**src/rtl/uart_tx_switch_if.sv**
```systemverilog
// Serial-line bundle between the two UART transmitters, the TXD selector and the pad.
// The slave side is the selector; the master side drives the requests and the serial inputs.
interface uart_tx_switch_if;
  logic sel_ocd1_cpu0;
  logic tx_cpu;
  logic tx_ocd;
  logic TXD;
  logic active_ocd1_cpu0;
  logic switch_pending;
  logic forced_switch;

  modport slave (
    input  sel_ocd1_cpu0,
    input  tx_cpu,
    input  tx_ocd,
    output TXD,
    output active_ocd1_cpu0,
    output switch_pending,
    output forced_switch
  );

  modport master (
    output sel_ocd1_cpu0,
    output tx_cpu,
    output tx_ocd,
    input  TXD,
    input  active_ocd1_cpu0,
    input  switch_pending,
    input  forced_switch
  );
endinterface

```
**src/rtl/uart_tx_switch.sv**
```systemverilog
// Frame-safe 2:1 TXD selector (CPU vs OCD UART). It switches only after both lines
// have been idle for a full frame, or it forces the switch once a drain timeout expires.
module uart_tx_switch #(
  parameter int BAUD_PERIOD    = 104,
  parameter int IDLE_BITS      = 10,
  parameter int TIMEOUT_FRAMES = 16
) (
  input  logic              clk,
  input  logic              reset,
  uart_tx_switch_if.slave   bus
);

  localparam int N       = IDLE_BITS * BAUD_PERIOD;
  localparam int IDLE_W  = $clog2(N + 1);
  localparam int FRAME_W = $clog2(TIMEOUT_FRAMES + 1);
  localparam int PRE_W   = $clog2(N);

  localparam logic [IDLE_W-1:0]  IDLE_LAST   = IDLE_W'(N - 1);
  localparam logic [PRE_W-1:0]   PRE_LAST    = PRE_W'(N - 1);
  localparam logic [FRAME_W-1:0] FRAME_LIMIT = FRAME_W'(TIMEOUT_FRAMES);

  typedef enum logic {
    S_RUN   = 1'b0,
    S_DRAIN = 1'b1
  } state_t;

  state_t              r_state;
  state_t              w_state_next;
  logic [IDLE_W-1:0]   r_idle_cnt;
  logic [IDLE_W-1:0]   w_idle_next;
  logic [FRAME_W-1:0]  r_frame_cnt;
  logic [FRAME_W-1:0]  w_frame_next;
  logic [PRE_W-1:0]    r_prescaler;
  logic [PRE_W-1:0]    w_pre_next;
  logic                r_active;
  logic                w_active_next;
  logic                r_forced;
  logic                w_forced_next;
  logic                r_pending;
  logic                r_txd;
  logic                w_both_idle;
  logic                w_sel_differs;

  assign w_both_idle   = bus.tx_cpu & bus.tx_ocd;
  assign w_sel_differs = bus.sel_ocd1_cpu0 ^ r_active;

  // Next-state logic: the abort path wins over the normal switch, and the normal switch wins over the timeout.
  always_comb begin
    w_state_next  = r_state;
    w_idle_next   = {IDLE_W{1'b0}};
    w_frame_next  = {FRAME_W{1'b0}};
    w_pre_next    = {PRE_W{1'b0}};
    w_active_next = r_active;
    w_forced_next = 1'b0;
    case (r_state)
      S_RUN: begin
        if (w_sel_differs) begin
          w_state_next = S_DRAIN;
        end else begin
          w_state_next = S_RUN;
        end
      end
      S_DRAIN: begin
        if (!w_sel_differs) begin
          w_state_next = S_RUN;
        end else if (w_both_idle && (r_idle_cnt == IDLE_LAST)) begin
          w_state_next  = S_RUN;
          w_active_next = ~r_active;
        end else if (r_frame_cnt == FRAME_LIMIT) begin
          w_state_next  = S_RUN;
          w_active_next = ~r_active;
          w_forced_next = 1'b1;
        end else begin
          w_state_next = S_DRAIN;
          w_idle_next  = w_both_idle ? (r_idle_cnt + IDLE_W'(1)) : {IDLE_W{1'b0}};
          if (r_prescaler == PRE_LAST) begin
            w_pre_next   = {PRE_W{1'b0}};
            w_frame_next = r_frame_cnt + FRAME_W'(1);
          end else begin
            w_pre_next   = r_prescaler + PRE_W'(1);
            w_frame_next = r_frame_cnt;
          end
        end
      end
      default: begin
        w_state_next = S_RUN;
      end
    endcase
  end

  // State, counters and registered outputs; TXD always samples the source that is active this cycle.
  always_ff @(posedge clk or posedge reset) begin
    if (reset) begin
      r_state     <= S_RUN;
      r_idle_cnt  <= {IDLE_W{1'b0}};
      r_frame_cnt <= {FRAME_W{1'b0}};
      r_prescaler <= {PRE_W{1'b0}};
      r_active    <= 1'b0;
      r_forced    <= 1'b0;
      r_pending   <= 1'b0;
      r_txd       <= 1'b1;
    end else begin
      r_state     <= w_state_next;
      r_idle_cnt  <= w_idle_next;
      r_frame_cnt <= w_frame_next;
      r_prescaler <= w_pre_next;
      r_active    <= w_active_next;
      r_forced    <= w_forced_next;
      r_pending   <= (w_state_next == S_DRAIN);
      r_txd       <= r_active ? bus.tx_ocd : bus.tx_cpu;
    end
  end

  assign bus.TXD              = r_txd;
  assign bus.active_ocd1_cpu0 = r_active;
  assign bus.switch_pending   = r_pending;
  assign bus.forced_switch    = r_forced;

endmodule
```
**src/flat_wrapper.sv**
```systemverilog
// flat-port wrapper written by rule: the top's interface ports become plain ports
module uart_tx_switch_flat 
#(
  parameter int BAUD_PERIOD    = 104,
  parameter int IDLE_BITS      = 10,
  parameter int TIMEOUT_FRAMES = 16
)
  (clk, reset, bus_sel_ocd1_cpu0, bus_tx_cpu, bus_tx_ocd, bus_TXD, bus_active_ocd1_cpu0, bus_switch_pending, bus_forced_switch);
  uart_tx_switch_if bus_i ();
  input  logic clk;
  input  logic reset;
  input wire logic [$bits(bus_i.sel_ocd1_cpu0)-1:0] bus_sel_ocd1_cpu0;
  input wire logic [$bits(bus_i.tx_cpu)-1:0] bus_tx_cpu;
  input wire logic [$bits(bus_i.tx_ocd)-1:0] bus_tx_ocd;
  output wire logic [$bits(bus_i.TXD)-1:0] bus_TXD;
  output wire logic [$bits(bus_i.active_ocd1_cpu0)-1:0] bus_active_ocd1_cpu0;
  output wire logic [$bits(bus_i.switch_pending)-1:0] bus_switch_pending;
  output wire logic [$bits(bus_i.forced_switch)-1:0] bus_forced_switch;
  assign bus_i.sel_ocd1_cpu0 = bus_sel_ocd1_cpu0;
  assign bus_i.tx_cpu = bus_tx_cpu;
  assign bus_i.tx_ocd = bus_tx_ocd;
  assign bus_TXD = bus_i.TXD;
  assign bus_active_ocd1_cpu0 = bus_i.active_ocd1_cpu0;
  assign bus_switch_pending = bus_i.switch_pending;
  assign bus_forced_switch = bus_i.forced_switch;
  uart_tx_switch #(.BAUD_PERIOD(BAUD_PERIOD), .IDLE_BITS(IDLE_BITS), .TIMEOUT_FRAMES(TIMEOUT_FRAMES)) u_core (.clk(clk), .reset(reset), .bus(bus_i));
endmodule
```
**config.mk**
```make
export PLATFORM = asap7
export DESIGN_NAME = uart_tx_switch_flat
export DESIGN_NICKNAME = d
export VERILOG_FILES = /design/src/rtl/uart_tx_switch_if.sv /design/src/rtl/uart_tx_switch.sv /design/src/flat_wrapper.sv
export SDC_FILE = /design/constraint.sdc
export NUM_CORES = 1
export LEC_CHECK = 0
export BUFFER_PORTS_ARGS = -buffer_cell BUFx4_ASAP7_75t_R
export CAP_MARGIN = 20
export CORE_ASPECT_RATIO = 0.6
export CORE_MARGIN = 1
export CORE_UTILIZATION = 50
export CORNER = BC
export CTS_BUF_LIST = BUFx4_ASAP7_75t_R BUFx8_ASAP7_75t_R BUFx16f_ASAP7_75t_R
export DETAILED_ROUTE_END_ITERATION = 10
export GPL_TIMING_DRIVEN = 0
export PLACE_DENSITY = 0.8
export SYNTH_ARGS = -nofsm -noshare
export SYNTH_HDL_FRONTEND = slang
export SYNTH_SLANG_ARGS = --single-unit
```
**constraint.sdc**
```tcl
# times in ps, capacitances in fF
create_clock -name clk -period 390 [get_ports clk]
set_input_delay 58.5 -clock clk [delete_from_list [all_inputs] [get_ports clk]]
set_output_delay 58.5 -clock clk [all_outputs]
set_load 2 [all_outputs]
```
==> impl_metrics.json, run 1 <==
{
  "async_flop_share_pct": 100,
  "syn_inst": 139,
  "peakVddDrop_mv": 2.05,
  "fin_skew_ps": 2.63,
  "portBuffers": 8,
  "layout-drive-gt1-share_pct": 27.0,
  "htree_num_levels": 2,
  "power_frac_seq_pct": 41.3,
  "cts.sinks": 31,
  "overflow": 0,
  "multiInputGateArea_um2": 9.94,
  "fmax_ghz": 4.29,
  "cts_tree": "built",
  "synth_cell_types": 29,
  "core_um2": 41.7,
  "ys_seq_area_share_pct": 52.4,
  "slew_headroom_pct": 38.0,
  "setup_slack_ps": 157,
  "critPathRequiredTime_ps": 418,
  "cts.clk_slew.worst_paths_ps": 14,
  "post-route-util_pct": 63.2,
  "worstPathArrival_ps": 261,
  "ys_warn_count": 1,
  "ant_nets": 0,
  "rsz0062_at_grt": "false",
  "track_usage_pct": 6.14,
  "min-delay-path-class": "input port to flip-flop",
  "synth_commonest_cells": "31 x DFFASRHQNx1, 18 x AND3x1, 15 x NAND2x1, 10 x AND2x2",
  "grt_pass1_wl_um": 579,
  "yosysMostFrequentCell": "DFFASRHQNx1",
  "die-area_um2": 76.5,
  "area_growth_syn_to_layout_pct": 17.6,
  "io_pins": 9,
  "dp_slack_ps": 160,
  "yosys.area.top_type_share_pct": 52.4,
  "post-route-period-util_pct": 59.8,
  "synth_area_leaders": "DFFASRHQNx1 52%, AND3x1 7.0%, XOR2x2 6.4%",
  "p_sw_share_pct": 30.7,
  "final_hold_viol_count": 0,
  "drt_iter0_markers": 27,
  "tns_ps": 0,
  "setup_viol": 0,
  "start_util_pct": 53.7,
  "routed_wl_um": 338,
  "root_buffer": "BUFx4",
  "period_needed_ps": 233,
  "hpwl_um": 246,
  "cts_max_path_buffers": 2,
  "gp_congestion": 0.516,
  "p_switching_w": 0.0000544,
  "drc": 0,
  "die_h_um": 7.19,
  "post_cts_resized": 0,
  "fp.dieW_um": 10.6,
  "hold_slack_ps": 36.8,
  "first_pass_iters": 3,
  "rows": 18,
  "yosys_register_bits": 31,
  "yosysTopAreaCell": "DFFASRHQNx1",
  "cellLeakagePower_nw": 11.8,
  "start_kind": "flip-flop",
  "grt_max_degree": 32,
  "synth_area_per_cell_um2": 0.161,
  "n_antenna_cell": 0,
  "cts_setup_buffers": 0,
  "num_vias": 1385,
  "grt_pass1_vias": 1315,
  "p_clk_share_pct": 47.0,
  "cts_inserted_buffers": 5,
  "viasPerCell": 6.27,
  "tightest_slew_ps": 198,
  "comb_power_share_pct": 11.7,
  "outcome": "complete, no violations",
  "worstPathMaxFanout": 10,
  "nFillCells": 212,
  "clock_latency_ps": 40,
  "synth_area_um2": 22.4,
  "crit_path_end_kind": "flip-flop",
  "synth_top_flop_cell": "DFFASRHQNx1",
  "routedWlPerCell_um": 1.53,
  "postCtsHoldBufs": 0,
  "p_int_w": 0.000123,
  "cap_viol_max_count": 0,
  "final_nets": 189,
  "crit_type": "flip-flop to flip-flop",
  "drv_slew": 0,
  "power_density_nw_per_um2": 6710,
  "register_area_um2": 11.8
}
==> power groups by stage <==
| stage | registers, W | logic [W] | clock network [W] |
|---|---|---|---|
| floorplan | 0.0000747 | 0.0000156 | 0 |
| global placement | 0.0000748 | 0.0000203 | 0 |
| detailed placement | 0.0000750 | 0.0000206 | 0 |
| CTS | 0.0000732 | 0.0000207 | 0.0000841 |
| global route | 0.0000732 | 0.0000217 | 0.0000892 |
| finish | 0.0000731 | 0.0000207 | 0.0000832 |
==> worst max-delay path, stage by stage (launching register included) <==
cell         delay, ps
DFFASRHQNx1         56
OR4x2               44
OR5x1               36
BUFx6f              18
OR3x2               27
XOR2x2              25
AND2x2              14
==> cell families after synthesis <==
group                  count (synthesis)  synth area share, %
AND/OR/NAND/NOR                       70                 29.2
flip-flops                            31                 52.4
AO/OA/AOI/OAI                         14                 7.22
buffers and inverters                 12                 3.06
XOR/XNOR                              11                 7.93
other                                  1                0.195
==> flip-flops by register name (all words and copies together), names as in the netlist <==
signal / flops
u_core.r_idle_cnt: 11
u_core.r_prescaler: 11
u_core.r_frame_cnt: 5
u_core.bus.TXD: 1
u_core.bus.active_ocd1_cpu0: 1
u_core.bus.forced_switch: 1
u_core.r_state: 1
==> cells in the final DEF (no fill, tap or decap), drive strengths merged, types with 3 or more instances in the layout <==
master / Yosys / final
INV: 9 / 10
OAI21: 6 / 6
XOR2: 9 / 9
OR4: 8 / 8
DFFASRHQN: 31 / 31
AND3: 18 / 18
OR3: 6 / 6
BUF: 3 / 18
AND2: 11 / 11
NAND2: 15 / 15
NOR2: 3 / 3
OR2: 4 / 4
TIEHI: 1 / 31
==> metrics by stage <==
stage                     instances  cell area [µm²]  power (W)
after floorplan                 169             23.7  0.0000903
after global placement          213             25.6  0.0000951
after detailed placement        213             25.6  0.0000956
after CTS                       221             26.4   0.000178
after global routing            221             26.4   0.000184
final                           221             26.4   0.000177
==> layer usage <==
metal	vias up	track usage [%]	routed length (µm)
M6	0	0	0
M4	13	2.51	29
M2	783	14.1	139
M5	0	2.42	9
M7	-	0	0
M1	531	-	-
M3	58	11.2	159
==> area by class of cell <==
type,count,share of cell area [%]
Sequential cell,31,44.6
Multi-Input combinational cell,95,37.7
Tie cell,31,5.14
Tap cell,36,3.98
Timing Repair Buffer,8,3.10
Clock buffer,7,2.71
Inverter,9,1.49
Buffer,3,1.11
Clock inverter,1,0.221
==> path summary, 6_finish.rpt <==
check,startpoint,endpoint,slack [ps],depth (start not counted)
setup / recovery,u_core.r_prescaler[0],u_core.r_frame_cnt[3],157,6
hold / removal,bus_tx_ocd,u_core.bus.TXD,37,2
setup reg to reg,u_core.r_prescaler[0],u_core.r_frame_cnt[3],157,6
hold reg to reg,u_core.bus.active_ocd1_cpu0,u_core.bus.active_ocd1_cpu0,47,1
max in group asynchronous,reset,u_core.bus.TXD,259,2
min in group asynchronous,reset,u_core.r_idle_cnt[1],68,2
Power figures use the tool's default switching activity.
==> inputs of run 2 (changes only) <==
clock period = 220 ps   (was 390 ps; I/O delays follow)
==> run 2 against run 1 <==
Effect of this change:
- routed wire length increased by 10%
- die area unchanged
- hold slack got worse by 26 ps
- highest routed layer unchanged
==> impl_metrics.json, run 2 (synthesized netlist as in run 1, its figures left out) <==
{
  "layout-drive-gt1-share_pct": 30.2,
  "drv_slew": 0,
  "hold_start": "bus_tx_ocd",
  "die-area_um2": 76.5,
  "routed_wl_um": 372,
  "cellLeakagePower_nw": 13.0,
  "comb_power_share_pct": 13.1,
  "r2r_start": "u_core.r_idle_cnt[1]",
  "tightest_slew_ps": 193,
  "tns_ps": 0,
  "drc": 0,
  "start_util_pct": 53.7,
  "hold_slack_ps": 11.1,
  "rrSetupSlack_ps": 7,
  "first_pass_iters": 2,
  "post-route-util_pct": 64.8,
  "cp-startpoint": "u_core.r_idle_cnt[1]",
  "most-common-layout-cells": "31 x DFFASRHQNx1, 31 x TIEHIx1, 18 x AND3x1",
  "p_int_w": 0.000218,
  "fin_cells": 228,
  "worstPathArrival_ps": 240,
  "slew_headroom_pct": 39.8,
  "io_pins": 9,
  "n_antenna_cell": 0,
  "crit_path_end_kind": "flip-flop",
  "critPathRequiredTime_ps": 247,
  "cts_inserted_buffers": 5,
  "cts.sinks": 31,
  "drt_iter0_markers": 38,
  "final_nets": 197,
  "setup_slack_ps": 6.85,
  "power_density_nw_per_um2": 11600,
  "power_frac_seq_pct": 40.7,
  "rsz0062_at_grt": "false",
  "worstPathMaxFanout": 8,
  "grt_pass1_vias": 1378,
  "gp_congestion": 0.532,
  "p_clk_share_pct": 46.2,
  "viasPerCell": 6.45,
  "clock_latency_ps": 40,
  "post-route-period-util_pct": 96.9,
  "reg2regPathDepth": 5,
  "fp.dieW_um": 10.6,
  "nFillCells": 210,
  "area_growth_syn_to_layout_pct": 20.7,
  "dp.cells": 213,
  "fin_skew_ps": 2.17,
  "portBuffers": 8,
  "final_hold_viol_count": 0,
  "root_buffer": "BUFx4",
  "reg2reg_to": "u_core.r_idle_cnt[10]",
  "multiInputGateArea_um2": 9.96,
  "register_area_um2": 11.8,
  "start_kind": "flip-flop",
  "htree_num_levels": 2,
  "cap_viol_max_count": 0,
  "cts.clk_slew.worst_paths_ps": 14,
  "dp_slack_ps": -7.23,
  "rows": 18,
  "core_um2": 41.7,
  "cts_tree": "built",
  "fmax_ghz": 4.69,
  "min-delay-path-class": "input port to flip-flop",
  "crit_end": "u_core.r_idle_cnt[10]",
  "grt_max_degree": 32,
  "grt_pass1_wl_um": 630,
  "ant_nets": 0,
  "overflow": 0,
  "outcome": "complete, no violations",
  "p_sw_share_pct": 30.6,
  "track_usage_pct": 6.67,
  "routedWlPerCell_um": 1.63,
  "period_needed_ps": 213,
  "largestRegisters": "u_core.r_idle_cnt x11, u_core.r_prescaler x11, u_core.r_frame_cnt x5",
  "p_switching_w": 0.0000964,
  "postCtsHoldBufs": 0,
  "cts_max_path_buffers": 2,
  "die_h_um": 7.19,
  "setup_viol": 0,
  "num_vias": 1470,
  "peakVddDrop_mv": 3.58,
  "hpwl_um": 259,
  "crit_type": "flip-flop to flip-flop"
}
## run 2: layout make-up
class | count | share of cell area [%]
Clock buffer | 6 | 2.53
Inverter | 9 | 1.45
Multi-Input combinational cell | 95 | 36.8
Sequential cell | 31 | 43.4
Tap cell | 36 | 3.88
Buffer | 3 | 1.08
Tie cell | 31 | 5.01
Timing Repair Buffer | 16 | 5.60
Clock inverter | 1 | 0.216
## run 2: per-stage QoR
stage	power (W)	cell area, µm²
global placement	0.000169	25.6
detailed placement	0.000169	25.6
global route	0.000326	27.1
finish	0.000315	27.1
floorplan	0.000160	23.7
CTS	0.000315	26.8
## run 2: layer usage
metal / up-vias / GRT usage (%) / wire length (µm) / share of wire, %
M1: 547 / - / - / -
M2: 838 / 14.5 / 145 / 39
M3: 73 / 13.4 / 186 / 50
M4: 12 / 2.13 / 27 / 7.3
M5: 0 / 2.65 / 12 / 3.2
M6: 0 / 0 / 0 / 0
M7: - / 0 / 0 / 0
## run 2: power groups by stage
stage                     Sequential, W  Clock [W]  Combinational, W
after floorplan                0.000132          0         0.0000276
after global placement         0.000133          0         0.0000359
after detailed placement       0.000133          0         0.0000362
after CTS                      0.000128   0.000146         0.0000405
after global routing           0.000128   0.000155         0.0000430
final                          0.000128   0.000146         0.0000412
## run 2: timing repair
| item | 4_1_cts | 5_1_grt |
|---|---|---|
| setup buffers | 5 | 3 |
| resized for setup | 1 | 0 |
| pin swaps | 0 | 1 |
| endpoints found under the setup margin | 4 | 2 |
## run 2: worst min-delay path by stage
stage,end,slack [ps],cells past startpoint
6_report,u_core.bus.TXD,11,2
5_1_grt,u_core.bus.TXD,10,2
4_1_cts,u_core.bus.TXD,11,2
3_5_place_dp,u_core.bus.active_ocd1_cpu0,47,1
3_3_place_gp,u_core.bus.active_ocd1_cpu0,46,1
2_1_floorplan,u_core.bus.active_ocd1_cpu0,35,2
## run 2: critical path, stage by stage (launching register included)
cell and delay [ps]:
DFFASRHQNx1 46, OR4x2 43, OR4x1 38, OR4x1 32, XOR2x2 26, AND2x2 14
